[config.mk]
export PLATFORM = asap7
export DESIGN_NAME = imem_port_arbiter
export DESIGN_NICKNAME = d
export VERILOG_FILES = /design/src/rtl/imem_port_arbiter.sv
export SDC_FILE = /design/constraint.sdc
export NUM_CORES = 1
export LEC_CHECK = 0
export BUFFER_PORTS_ARGS = -buffer_cell BUFx3_ASAP7_75t_R
export CAP_MARGIN = 0
export CORE_MARGIN = 1.2
export CORE_UTILIZATION = 28
export CORNER = BC
export CTS_BUF_LIST = BUFx4_ASAP7_75t_R
export CTS_CLUSTER_SIZE = 20
export DETAILED_ROUTE_END_ITERATION = 6
export MAX_ROUTING_LAYER = M5
export PLACE_DENSITY_LB_ADDON = 0.1
export SYNTH_ARGS = -nofsm -noshare
export SYNTH_HDL_FRONTEND = slang
export SYNTH_SLANG_ARGS = --single-unit
[constraint.sdc]
# times in ps, capacitances in fF
create_clock -name clock -period 120 [get_ports clock]
set_input_delay 24 -clock clock [delete_from_list [all_inputs] [get_ports clock]]
set_output_delay 24 -clock clock [all_outputs]
set_load 0.5 [all_outputs]
[src/rtl/imem_port_arbiter.sv]
// Shares the single instruction-BRAM port between CPU fetch (read-only) and the loader (read/write).
// Optional macro IMEM_ARB_RR_EN: round-robin tie-break in S_FETCH instead of fixed loader priority.
module imem_port_arbiter #(
  parameter int unsigned ADDR_W = 16,
  parameter int unsigned DATA_W = 32,
  parameter int unsigned RD_LAT = 1
) (
  input  logic              clock,
  input  logic              reset,
  input  logic              f_req,
  input  logic [ADDR_W-1:0] f_addr,
  output logic              f_gnt,
  output logic              f_rvalid,
  output logic [DATA_W-1:0] f_rdata,
  input  logic              l_req,
  input  logic              l_we,
  input  logic              l_lock,
  input  logic [ADDR_W-1:0] l_addr,
  input  logic [DATA_W-1:0] l_wdata,
  output logic              l_gnt,
  output logic              l_rvalid,
  output logic [DATA_W-1:0] l_rdata,
  output logic [ADDR_W-1:0] mem_address,
  output logic [DATA_W-1:0] mem_data,
  output logic              mem_wren,
  input  logic [DATA_W-1:0] mem_q
);

  localparam int unsigned TAG_W = 2;

  typedef enum logic {
    S_FETCH = 1'b0,
    S_LOAD  = 1'b1
  } state_t;

  state_t                       state_q;
  logic   [TAG_W-1:0]           tag_q [RD_LAT];
  logic   [TAG_W-1:0]           tag_d;
  logic   [TAG_W-1:0]           tag_out;
  logic                         l_win;
  logic                         f_win;
  logic                         tie_to_loader;

`ifdef IMEM_ARB_RR_EN
  logic last_fetch_q;

  // Tie goes to whoever was not granted most recently; starts as if fetch won last.
  assign tie_to_loader = last_fetch_q;

  always_ff @(posedge clock) begin
    if (reset) begin
      last_fetch_q <= 1'b1;
    end else if (l_gnt) begin
      last_fetch_q <= 1'b0;
    end else if (f_gnt) begin
      last_fetch_q <= 1'b1;
    end
  end
`else
  assign tie_to_loader = 1'b1;
`endif

  // Per-cycle arbitration; a locked port only ever serves the loader.
  always_comb begin
    l_win = 1'b0;
    f_win = 1'b0;
    if (state_q == S_LOAD) begin
      l_win = l_req;
    end else begin
      if (l_req && f_req) begin
        l_win = tie_to_loader;
      end else begin
        l_win = l_req;
      end
      f_win = f_req & ~l_win;
    end
  end

  assign l_gnt = ~reset & l_win;
  assign f_gnt = ~reset & f_win;

  assign mem_address = l_gnt ? l_addr  : f_addr;
  assign mem_data    = l_gnt ? l_wdata : DATA_W'(0);
  assign mem_wren    = l_gnt & l_we;

  // Tag is {valid, owner_is_loader}; writes enter as invalid.
  assign tag_d   = {(f_gnt | (l_gnt & ~l_we)), l_gnt};
  assign tag_out = tag_q[RD_LAT-1];

  always_ff @(posedge clock) begin
    if (reset) begin
      state_q <= S_FETCH;
      for (int i = 0; i < int'(RD_LAT); i++) begin
        tag_q[i] <= TAG_W'(0);
      end
    end else begin
      case (state_q)
        S_FETCH: state_q <= l_lock ? S_LOAD : S_FETCH;
        S_LOAD:  state_q <= l_lock ? S_LOAD : S_FETCH;
        default: state_q <= S_FETCH;
      endcase
      tag_q[0] <= tag_d;
      for (int i = 1; i < int'(RD_LAT); i++) begin
        tag_q[i] <= tag_q[i-1];
      end
    end
  end

  assign f_rvalid = ~reset & tag_out[1] & ~tag_out[0];
  assign l_rvalid = ~reset & tag_out[1] &  tag_out[0];
  assign f_rdata  = f_rvalid ? mem_q : DATA_W'(0);
  assign l_rdata  = l_rvalid ? mem_q : DATA_W'(0);

endmodule
Word-level counts from Yosys, hierarchy flattened
Memory sizes are Yosys's and may differ from the RTL's.
Cells that the tools add are included.
{"block": "totals", "ram_bits": 2, "mem_count": 1, "output_inout_bits": 117, "regBits": 1, "in_bits": 102, "wordCells": 31}
{"memory": "tag_q", "depth": 1, "width": 2, "rd": 1, "rd_clocked_by_memory_dff": 0, "wr": 1, "line_no": "37", "source": "logic [TAG_W-1:0] tag_q [RD_LAT];"}
{"block": "op_classes", "n_reduce_logical": 2, "n_bitwise": 13, "mux": 14}
{"operator": "$mux 32", "n": 3}
{"operator": "$mux 16", "n": 1}
{"operator": "$mux 1", "n": 9}
{"operator": "$and 1x1->1", "n": 8}
{"operator": "$not 1->1", "n": 4}
{"operator": "$mux 2", "n": 1}
{"operator": "$reduce_or 2->1", "n": 1}
{"operator": "$logic_and 1x1->1", "n": 1}
{"operator": "$or 1x1->1", "n": 1}

Longest topological paths before layout
Gate-level depths: netlist (run 1).
{"block": "depth", "ltp_word": 9, "mapped_depth": 4, "ltp_nobuf": 4}

Worst setup path before layout (run 1)
No wires, ideal clock.
{"block": "synth_timing", "path_type": "register to output", "start": "memory tag_q[0][1]", "end": "output f_rdata[1]", "path_buffers": 1, "path_stages_with_launch": 5, "t_arrival_ps": 105.0, "t_required_ps": 96.0, "setup_slack_ps": -9.0, "path_cell_list": "DFFHQNx1 > INVx1 > AND2x4 > BUFx6f > AND3x2"}
{"block": "synth_via", "elab_chain_cells": 4}
{"item": "from (decl)", "line_no": "37"}
{"item": "$mem_v2 1x2"}
{"item": "$and 1x1->1 (2 in series)", "line_no": "109", "source": "assign f_rvalid = ~reset & tag_out[1] & ~tag_out[0];"}
{"item": "$mux 32", "line_no": "111", "source": "assign f_rdata = f_rvalid ? mem_q : DATA_W'(0);"}
{"item": "to (decl)", "line_no": "14", "source": "output logic [DATA_W-1:0] f_rdata,"}
No other way between the ends.

Worst setup path in the final report (run 1)
{"block": "layout_timing", "start": "memory tag_q[0][1]", "end": "output l_rdata[3]"}
{"block": "layout_via", "elab_chain_cells": 4}
{"item": "$mem_v2 1x2"}
{"item": "$and 1x1->1 (2 in series)", "line_no": "110", "source": "assign l_rvalid = ~reset & tag_out[1] & tag_out[0];"}
{"item": "$mux 32", "line_no": "112", "source": "assign l_rdata = l_rvalid ? mem_q : DATA_W'(0);"}
{"item": "to (decl)", "line_no": "22", "source": "output logic [DATA_W-1:0] l_rdata,"}
No other way between the ends.

==> summary.txt, run 1 <==
Setup path
  • Critical Path RT: 96 ps
  • Setup crit start: tag_q[0][1]$_SDFF_PP0_
  • Crit. path cell count: 5
  • CP endpoint kind: output pin
  • WP data arrival: 154 ps
  • Cell with the most instances on the worst path: BUFx3
  • Slowest stage delay, CP: 39 ps
  • Crit Path Class: reg -> out
  • RR Endpoint: tag_q[0][1]$_SDFF_PP0_
  • Worst setup path end: l_rdata[3]
  • R2R Setup Slk: 38 ps
  • CP Max Fanout: 12
  • Buf/Inv on CP: 3
  • Slowest-stage cell, CP: DFFHQNx1
  • Cell breakdown of the critical path: BUFx3, NOR2x2, BUFx6f, AND3x1, BUFx3
  • R2R Path Start: state_q$_SDFF_PP0_
  • CP top delay family: buffers and inverters
  • Critical Path Start Type: flip-flop
  • R2R cell count: 2

Layout
  • Commonest cells after routing, fill and taps aside: BUFx3 (222), AND3x1 (110), BUFx6f (13)
  • Area grow syn2layout: 140.2%
  • Filler instances: 342
  • Non-Filler Instances: 454
  • Final #Nets: 503
  • Post-route cell area: 39.67 µm²
  • Share of post-route cells with drive strength above 1: 68.50%
  • Most common cell after layout, fill and taps aside: BUFx3
  • N_diodes: 0

Floorplanning
  • Core Footprint: 55.51 µm²
  • Io pins: 219
  • Chip Height: 10.08 µm
  • Die Footprint: 101.6 µm²
  • Die width: 10.08 µm
  • # rows: 27
  • Initial core utilization: 29.76%

Route
  • Drt first pass iters: 3
  • Via Count: 2,746
  • DR vias/cell: 6.048
  • Wirelength per Cell: 2.031 µm
  • Drc violations: 0
  • Final wirelength: 922 µm
  • Drt initial violations: 74
  • Post-route ant nets: 0

Logic synthesis
  • Top post-synthesis cells by area: AND3x1 (58%), BUFx6f (11%), AO21x2 (6.2%), DFFHQNx1 (5.3%), AO21x1 (3.7%)
  • Area leader, netlist: AND3x1
  • Mapped Cells: 172
  • FF+latch count, synth: 3
  • Syn. warnings: 1
  • Syn avg cell area: 0.09604 µm²
  • Syn Std Cell Area: 16.52 µm²
  • Synthesized net count: 274
  • Sequential area share after synthesis: 5.296%
  • Top cell type's share of synthesized area: 58.25%
  • Number of distinct library cells after synthesis: 18

Timing
  • Final Max Slew Viols: 0
  • Slew @ Worst Pin: 31.75 ps
  • Slew HR: 90.08%
  • RSZ-0062 raised after global routing: true
  • Setup WS post-layout: -57.97 ps
  • Period minus WS final: 178.0 ps
  • Setup violators final: 98
  • WHS: 2.583 ps
  • Max frequency: 5619 MHz
  • Worst Skew: 0.04869 ps
  • Final Hold Fails: 0
  • Sum Neg Setup Slack: -3897 ps
  • Fin crit share: 148.3%

Clocking
  • CTS H-tree depth: 1
  • Clk slew on worst S/H paths: 8 ps
  • Total CTS buffers: 3
  • Cts hold-fix bufs: 0
  • Longest Clk Path Bufs: 2
  • Worst-Skew Late Latency: 33 ps
  • CTS tree: done
  • Sink Count: 3
  • CTS root buffer: BUFx4

Place
  • Pre-CTS setup slack: -25.80 ps
  • GP Congestion: 0.5937
  • Placed insts: 433
  • PortBufs: 218
  • DP HPWL: 740 µm
  • Cell Area, Placed: 36.09 µm²

Job
  • Maxcap violations: 0

Global routing
  • GRT Resource Usage Total: 13.05%
  • Largest net degree at the start of global routing: 31
  • Gr ovfl total: 0
  • Vias in the first global route: 2,608
  • First-pass GRT wire length: 1287 µm

Worst hold path
  • Hold path cells: 2
  • Hold Crit Class: in -> reg

Run status
  • Outcome: finished, violations left
  • Violated checks: setup timing

Pwr
  • Maximum VDD drop: 3.276 mV
  • Lkg Pwr: 31.47 nW
  • Pwr per Cell Area: 12,380 nW/µm²
==> power by group <==
part | switching, mW | total (mW) | internal [mW]
combinational | 0.119 | 0.349 | 0.230
clock | 0.0211 | 0.0997 | 0.0786
sequential | 0.00229 | 0.0423 | 0.0400
total | 0.143 | 0.491 | 0.348
==> cell families after synthesis <==
kind of cell,Yosys count,share of synthesized area (%)
AO/OA/AOI/OAI,17,9.885
flip-flops,3,5.296
buffers and inverters,32,20.04
AND/OR/NAND/NOR,120,64.78
==> metrics by stage <==
stage,utilization [%],total power [mW]
2_1_floorplan,-,0.1731
3_5_place_dp,65.01,0.3524
6_report,71.47,0.4910
5_1_grt,71.47,0.5088
3_3_place_gp,65.01,0.3507
4_1_cts,69.08,0.4753
==> sequential cells by signal, summed over array words and instances (netlist names) <==
register,count
state_q,1
tag_q,2
==> timing repair <==
item	CTS	global route
setup buffers	2	2
hold endpoints to repair	0	0
cloned	9	4
endpoints found under the setup margin	117	102
gates resized for setup	22	14
pin swaps	8	2
==> metal layers <==
layer / track usage, % / vias up / wire, µm
M1: - / 1077 / -
M2: 19.87 / 1293 / 305
M3: 16.61 / 277 / 362
M4: 7.056 / 99 / 152
M5: 6.488 / 0 / 100
M6: - / 0 / 0
M7: - / - / 0
==> how the worst min path moves through the flow <==
| stage | start | slack (ps) | end |
|---|---|---|---|
| global placement | l_lock | 37 | state_q$_SDFF_PP0_ |
| detailed placement | l_lock | 38 | state_q$_SDFF_PP0_ |
| global route | l_lock | 2 | state_q$_SDFF_PP0_ |
| finish | l_lock | 3 | state_q$_SDFF_PP0_ |
| floorplan | l_lock | 26 | state_q$_SDFF_PP0_ |
| CTS | l_lock | 3 | state_q$_SDFF_PP0_ |
==> synth_stat cells <==
cell type,count
AND3x1,110
BUFx6f,12
AO21x2,10
BUFx2,8
AO21x1,7
INVx1,5
AND3x2,4
BUFx3,4
DFFHQNx1,3
AND2x2,1
AND2x4,1
AND4x2,1
BUFx12f,1
INVx2,1
INVx4,1
NAND2x2,1
NOR2x1,1
OR3x1,1
==> layout make-up <==
| type | instances | area, µm² | area share [%] |
|---|---|---|---|
| Timing Repair Buffer | 244 | 23.34 | 58.84 |
| Sequential cell | 3 | 0.8894 | 2.242 |
| Tap cell | 54 | 1.575 | 3.969 |
| Multi-Input combinational cell | 141 | 12.95 | 32.63 |
| Inverter | 7 | 0.4228 | 1.066 |
| Clock buffer | 4 | 0.4082 | 1.029 |
| Timing Repair inverter | 1 | 0.08748 | 0.2205 |
(Power assumes the default switching activity.)
==> run 2: changes to the inputs <==
--- a/config.mk
+++ b/config.mk
@@ -5,10 +5,11 @@
 export SDC_FILE = /design/constraint.sdc
 export NUM_CORES = 1
 export LEC_CHECK = 0
+export ABC_CLOCK_PERIOD_IN_PS = 209
 export BUFFER_PORTS_ARGS = -buffer_cell BUFx3_ASAP7_75t_R
 export CAP_MARGIN = 0
 export CORE_MARGIN = 1.2
-export CORE_UTILIZATION = 28
+export CORE_UTILIZATION = 33
 export CORNER = BC
 export CTS_BUF_LIST = BUFx4_ASAP7_75t_R
 export CTS_CLUSTER_SIZE = 20
==> constraint.sdc (replaced) <==
# times in ps, capacitances in fF
create_clock -name clock -period 209 [get_ports clock]
set_input_delay 41.8 -clock clock [delete_from_list [all_inputs] [get_ports clock]]
set_output_delay 41.8 -clock clock [all_outputs]
set_load 0.5 [all_outputs]
==> run 2 against run 1 <==
  * The flow now finishes without violations
  * Flip-flop and latch count did not move
  * Setup slack gained 61 ps
  * Sequential power is 42% lower
  * Routed wire length down 6.2%
  * Critical path depth fell by 1
  * Power is 48% lower
  * Hold slack improved by 18 ps
  * Final cell count fell by 6.4%
  * Register-to-register slack better by 89 ps
  * Die area down 12%
  * Clock skew is 0.21 ps higher
  * Clock power shrank 43%
  * Critical path type unchanged
==> summary.txt, run 2 (synthesized netlist as in run 1, its figures left out) <==
Floorplanning
  • Io pins: 219 (unchanged)
  • Initial core utilization: 34.86% (+5.1 points)
  • # rows: 25 (-7.4%)
  • Core Footprint: 47.39 µm² (-15%)
  • Chip Height: 9.475 µm (-6.0%)
  • Die width: 9.475 µm (-6.0%)
  • Die Footprint: 89.78 µm² (-12%)

Layout
  • N_diodes: 0 (unchanged)
  • Area grow syn2layout: 116.2%
  • Final #Nets: 478 (-5.0%)
  • Share of post-route cells with drive strength above 1: 66.40% (-2.1 points)
  • Top reg by flops: tag_q
  • Max reg flops: 2 (unchanged)
  • Top flop regs: tag_q (2), state_q (1)
  • Commonest cells after routing, fill and taps aside: BUFx3 (219), AND3x1 (110), AO21x2 (10)
  • Most common cell after layout, fill and taps aside: BUFx3
  • Filler instances: 295 (-14%)

Clocking
  • Post-CTS Setup Inserts: 0 (-2)
  • Clk slew on worst S/H paths: 7 ps (about the same)
  • Resized cells post-CTS: 0 (-100%)
  • Worst-Skew Late Latency: 33 ps (about the same)
  • CTS root buffer: BUFx4
  • Total CTS buffers: 3 (unchanged)
  • CTS H-tree depth: 1 (unchanged)
  • Cts hold-fix bufs: 0 (unchanged)
  • Longest Clk Path Bufs: 2 (unchanged)
  • CTS tree: done
  • Sink Count: 3 (unchanged)

Global routing
  • Gr ovfl total: 0 (unchanged)
  • First-pass GRT wire length: 1233 µm (-4.2%)
  • Largest net degree at the start of global routing: 55 (+77%)
  • Vias in the first global route: 2,454 (-5.9%)
  • GRT Resource Usage Total: 14.01% (+0.96 points)

Setup path
  • Critical Path RT: 167 ps (+71 ps)
  • WP data arrival: 164 ps (+10 ps)
  • Cell breakdown of the critical path: INVx1, AND2x6, AND3x2, BUFx3
  • CP Max Fanout: 32 (+20)
  • Critical Path Start Type: flip-flop
  • R2R Path Start: state_q$_SDFF_PP0_
  • Slowest stage delay, CP: 45 ps (+6 ps)
  • CP endpoint kind: output pin
  • Slowest-stage cell, CP: DFFHQNx1
  • Setup crit start: tag_q[0][1]$_SDFF_PP0_
  • Crit Path Class: reg -> out

Pwr
  • Part of the power in combinational logic: 68.1% (-3.0 points)
  • Clk pwr share: 22.3% (+2.0 points)
  • Switching part of the total power: 28.97% (-0.081 points)
  • NetSw: 0.07361 mW (-48%)
  • Lkg Pwr: 27.64 nW (-12%)
  • Maximum VDD drop: 1.558 mV (-52%)
  • Seq pwr share: 9.6% (+1.0 points)
  • Int Pwr: 0.1804 mW (-48%)
  • Pwr per Cell Area: 7116 nW/µm² (-43%)

Timing
  • Fin crit share: 98.68%
  • Worst Skew: 0.2622 ps (+0.2135 ps)
  • Setup violators final: 0 (-100%)
  • Sum Neg Setup Slack: 0 ps (+3897 ps)
  • Final Hold Fails: 0 (unchanged)
  • WHS: 20.50 ps (+17.91 ps)
  • Slew HR: 82.49% (-7.6 points)
  • Period minus WS final: 206.2 ps
  • Max frequency: 4849 MHz
  • Setup WS post-layout: 2.767 ps (+60.73 ps)
  • Final Max Slew Viols: 0 (unchanged)
  • Slew @ Worst Pin: 56.03 ps (+24.28 ps)
  • RSZ-0062 raised after global routing: true

Route
  • Final wirelength: 865 µm (-6.2%)
  • DR vias/cell: 6.094 (+0.75%)
  • Wirelength per Cell: 2.035 µm (+0.22%)
  • Drc violations: 0 (unchanged)
  • Wl on M2: 251 µm (-18%)
  • Drt first pass iters: 3 (unchanged)
  • DR WL M3: 338 µm (-6.6%)
  • Drt initial violations: 54 (-27%)
  • Via Count: 2,590 (-5.7%)
  • M4 wire length: 133 µm (-13%)
  • Max Used Layer: M5
  • Post-route ant nets: 0 (unchanged)

Place
  • GP Congestion: 0.6569 (+11%)
  • DP HPWL: 748.3 µm (+1.1%)
  • PortBufs: 218 (unchanged)
  • Pre-CTS setup slack: 22.99 ps (+48.79 ps)

Worst hold path
  • Hold Crit Class: in -> reg
  • Hold_sp: l_lock

Run status
  • Outcome: complete, no violations

Job
  • Maxcap violations: 0 (unchanged)
run 2: changes by cell type in the layout (fill, tap and decap cells not counted), moves of 2 or more:
cell     change
BUFx3        -3
NAND2x2      -2
BUFx12f      -7
BUFx6f       -9
run 2: per-layer routing:
layer  global-route usage (%)  vias up
M7                          -        -
M6                          -        0
M5                      9.613        0
M4                      6.989      137
M3                      18.40      275
M2                      18.89     1155
M1                          -     1023
run 2: power by group through the flow:
stage / combinational [mW] / clock, mW / sequential [mW]
finish: 0.173 / 0.0567 / 0.0244
global route: 0.180 / 0.0580 / 0.0245
CTS: 0.173 / 0.0568 / 0.0240
floorplan: 0.0752 / 0 / 0.0243
detailed placement: 0.173 / 0 / 0.0244
global placement: 0.172 / 0 / 0.0244
run 2: critical path: cells and delay by family (launching register included):
family,cells,cell delay (ps)
and+or+nand+nor,2,52
DFF,1,45
buffers and inverters,2,27
run 2: stage by stage:
step	util, %	power [mW]	instance area, µm²	instances
2_1_floorplan	-	0.09954	16.52	172
3_3_place_gp	74.31	0.1964	35.21	421
3_5_place_dp	74.31	0.1973	35.21	421
4_1_cts	75.17	0.2540	35.62	425
5_1_grt	75.35	0.2626	35.71	425
6_report	75.35	0.2541	35.71	425
run 2: layout make-up:
cell class                 instances  area (µm²)  area share [%]
clock buffer                       4      0.4082           1.143
inverter                           7      0.3645           1.021
sequential                         3      0.8748           2.450
multi-input combinational        137       12.42           34.79
tap                               50       1.458           4.083
timing repair buffer             224       20.18           56.51
run 2: final timing paths:
check                                end  slack (ps)  cells after the start
hold / removal        state_q$_SDFF_PP0_          20                      2
setup / recovery              f_rdata[1]           3                      4
hold reg to reg   tag_q[0][1]$_SDFF_PP0_          48                      2
setup reg to reg  tag_q[0][1]$_SDFF_PP0_         127                      2
==> run 3: changes to the inputs <==
--- a/config.mk
+++ b/config.mk
@@ -9,13 +9,13 @@
 export BUFFER_PORTS_ARGS = -buffer_cell BUFx3_ASAP7_75t_R
 export CAP_MARGIN = 0
 export CORE_MARGIN = 1.2
-export CORE_UTILIZATION = 33
+export CORE_UTILIZATION = 30
 export CORNER = BC
 export CTS_BUF_LIST = BUFx4_ASAP7_75t_R
 export CTS_CLUSTER_SIZE = 20
 export DETAILED_ROUTE_END_ITERATION = 6
 export MAX_ROUTING_LAYER = M5
-export PLACE_DENSITY_LB_ADDON = 0.1
+export PLACE_DENSITY = 0.88
 export SYNTH_ARGS = -nofsm -noshare
 export SYNTH_HDL_FRONTEND = slang
 export SYNTH_SLANG_ARGS = --single-unit
==> run 3 against run 2 <==
  * Clock skew hardly changed
  * Sequential power is 2% lower
  * Final cell count is 1.2% higher
  * First-iteration DRC count is 59% higher
  * Routed wire length stayed put
  * Power is 0.39% lower
  * Setup slack better by 3.8 ps
  * Global-route usage is 0.86 points lower
  * Clock-buffer cell count stayed put
  * Non-clock buffer count is 3 higher
  * Clock power is 0.9% higher
  * Critical path type unchanged
  * Largest power group unchanged
  * Highest routed layer unchanged
==> summary.txt, run 3 (synthesized netlist as in run 1, its figures left out) <==
Floorplanning
  • Die Footprint: 96.43 µm² (+7.4%)
  • Io pins: 219 (unchanged)
  • # rows: 26 (+4.0%)
  • Core Footprint: 51.55 µm² (+8.8%)
  • Initial core utilization: 32.04% (-2.8 points)
  • Chip Height: 9.820 µm (+3.6%)
  • Die width: 9.820 µm (+3.6%)

Layout
  • Multi-input gate area: 12.33 µm² (-0.70%)
  • Final #Nets: 481 (+0.63%)
  • Register area: 0.8748 µm² (unchanged)
  • N_diodes: 0 (unchanged)
  • Commonest cells after routing, fill and taps aside: BUFx3 (223), AND3x1 (110), AO21x2 (10)
  • Most common cell after layout, fill and taps aside: BUFx3
  • Area grow syn2layout: 115.4%
  • Top reg by flops: tag_q
  • Share of post-route cells with drive strength above 1: 66.40% (about the same)
  • Filler instances: 305 (+3.4%)
  • Max reg flops: 2 (unchanged)
  • Post-route cell area: 35.59 µm² (-0.33%)
  • Top flop regs: tag_q (2), state_q (1)

Global routing
  • Vias in the first global route: 2,528 (+3.0%)
  • Largest net degree at the start of global routing: 33 (-40%)
  • GRT Resource Usage Total: 13.15% (-0.86 points)
  • Gr ovfl total: 0 (unchanged)
  • First-pass GRT wire length: 1280 µm (+3.8%)

Clocking
  • Resized cells post-CTS: 0 (unchanged)
  • CTS H-tree depth: 1 (unchanged)
  • Total CTS buffers: 3 (unchanged)
  • Worst-Skew Late Latency: 33 ps (about the same)
  • Post-CTS Setup Inserts: 0 (unchanged)
  • Sink Count: 3 (unchanged)
  • Cts hold-fix bufs: 0 (unchanged)
  • Clk slew on worst S/H paths: 8 ps (about the same)
  • Longest Clk Path Bufs: 2 (unchanged)
  • CTS tree: done
  • CTS root buffer: BUFx4

Setup path
  • Crit Path Class: reg -> out
  • Cell breakdown of the critical path: INVx1, AND2x4, AND3x2, BUFx3
  • Slowest-stage cell, CP: DFFHQNx1
  • Critical Path Start Type: flip-flop
  • R2R Path Start: state_q$_SDFF_PP0_
  • Slowest stage delay, CP: 41 ps (-4 ps)
  • CP Max Fanout: 32 (unchanged)
  • R2R cell count: 2 (unchanged)
  • WP data arrival: 161 ps (-4 ps)
  • R2R Setup Slk: 127 ps (about the same)
  • CP endpoint kind: output pin
  • Critical Path RT: 167 ps (about the same)
  • RR Endpoint: tag_q[0][1]$_SDFF_PP0_

Timing
  • Fin crit share: 96.83% (-1.8 points)
  • Max frequency: 4941 MHz (+1.9%)
  • Final Hold Fails: 0 (unchanged)
  • Slew HR: 81.16% (-1.3 points)
  • Period minus WS final: 202.4 ps (-3.848 ps)
  • Setup violators final: 0 (unchanged)
  • Sum Neg Setup Slack: 0 ps (unchanged)
  • Final Max Slew Viols: 0 (unchanged)
  • Slew @ Worst Pin: 60.29 ps (+4.261 ps)
  • Worst Skew: 0.2412 ps (-0.02097 ps)
  • RSZ-0062 raised after global routing: false

Pwr
  • Clk pwr share: 22.6% (+0.3 points)
  • Part of the power in combinational logic: 67.9% (-0.2 points)
  • Switching part of the total power: 29.36% (+0.38 points)
  • Int Pwr: 0.1788 mW (-0.93%)
  • Lkg Pwr: 27.37 nW (-0.98%)
  • NetSw: 0.07429 mW (+0.92%)
  • Seq pwr share: 9.5% (about the same)
  • Maximum VDD drop: 2.174 mV (+40%)
  • Pwr per Cell Area: 7111 nW/µm² (about the same)

Place
  • Cell Area, Placed: 35.18 µm² (about the same)
  • GP Congestion: 0.5972 (-9.1%)
  • DP HPWL: 756.3 µm (+1.1%)
  • PortBufs: 218 (unchanged)

Worst hold path
  • Worst Hold Path EP: state_q$_SDFF_PP0_
  • Hold_sp: l_lock
  • Hold Crit Class: in -> reg
  • Hold path cells: 2 (unchanged)

Route
  • Drc violations: 0 (unchanged)
  • DR vias/cell: 6.091 (about the same)
  • Drt initial violations: 86 (+59%)
  • Final wirelength: 865 µm (unchanged)
  • Wirelength per Cell: 2.012 µm (-1.2%)
  • Via Count: 2,619 (+1.1%)
  • Drt first pass iters: 4 (+1)
  • Post-route ant nets: 0 (unchanged)

Run status
  • Outcome: complete, no violations

Job
  • Maxcap violations: 0 (unchanged)
==> run 3: routing by layer <==
metal  routed length, µm  share of wire [%]  vias up  GRT usage (%)
M5                   131                 15        0          8.366
M6                     0                  0        0              -
M2                   271                 31     1185          19.11
M1                     -                  -     1029              -
M3                   340                 39      278          16.84
M4                   122                 14      127          6.245
M7                     0                  0        -              -
==> run 3: critical path, delay by kind of cell (launching register included) <==
family	cells	cell delay [ps]
and+or+nand+nor	2	54
DFF	1	41
buffers and inverters	2	26
==> run 3: how the worst max path moves through the flow <==
| stage | slack [ps] | end | start | cells after the start |
|---|---|---|---|---|
| after global placement | 24 | mem_address[2] | l_req | 5 |
| final | 7 | f_rdata[2] | tag_q[0][1]$_SDFF_PP0_ | 4 |
| after detailed placement | 23 | mem_address[15] | l_req | 5 |
| after CTS | 9 | f_rdata[2] | tag_q[0][1]$_SDFF_PP0_ | 4 |
| after floorplan | 62 | f_rdata[1] | tag_q[0][1]$_SDFF_PP0_ | 4 |
| after global routing | 1 | f_rdata[2] | tag_q[0][1]$_SDFF_PP0_ | 4 |
==> run 3: cell type report <==
class	instances	share of cell area, %
multi-input combinational	137	34.66
sequential	3	2.458
clock buffer	4	1.147
tap	52	4.261
timing repair buffer	227	56.45
inverter	7	1.024
==> run 3: per-stage QoR <==
step | worst slack [ps] | util, % | hold WS (ps) | cells | total power [mW]
after floorplan | 62.17 | - | 43.95 | 172 | 0.09954
after global placement | 23.97 | 68.24 | 48.83 | 426 | 0.1951
after detailed placement | 22.65 | 68.24 | 48.82 | 426 | 0.1967
after CTS | 8.772 | 69.03 | 20.22 | 430 | 0.2543
after global routing | 1.434 | 69.03 | 20.02 | 430 | 0.2621
final | 6.615 | 69.03 | 20.42 | 430 | 0.2531
==> run 3: power by group through the flow <==
stage / clock (mW) / sequential, mW / combinational (mW)
final: 0.0572 / 0.0240 / 0.172
after global routing: 0.0592 / 0.0241 / 0.179
after CTS: 0.0578 / 0.0240 / 0.173
after detailed placement: 0 / 0.0244 / 0.172
after global placement: 0 / 0.0244 / 0.171
after floorplan: 0 / 0.0243 / 0.0752
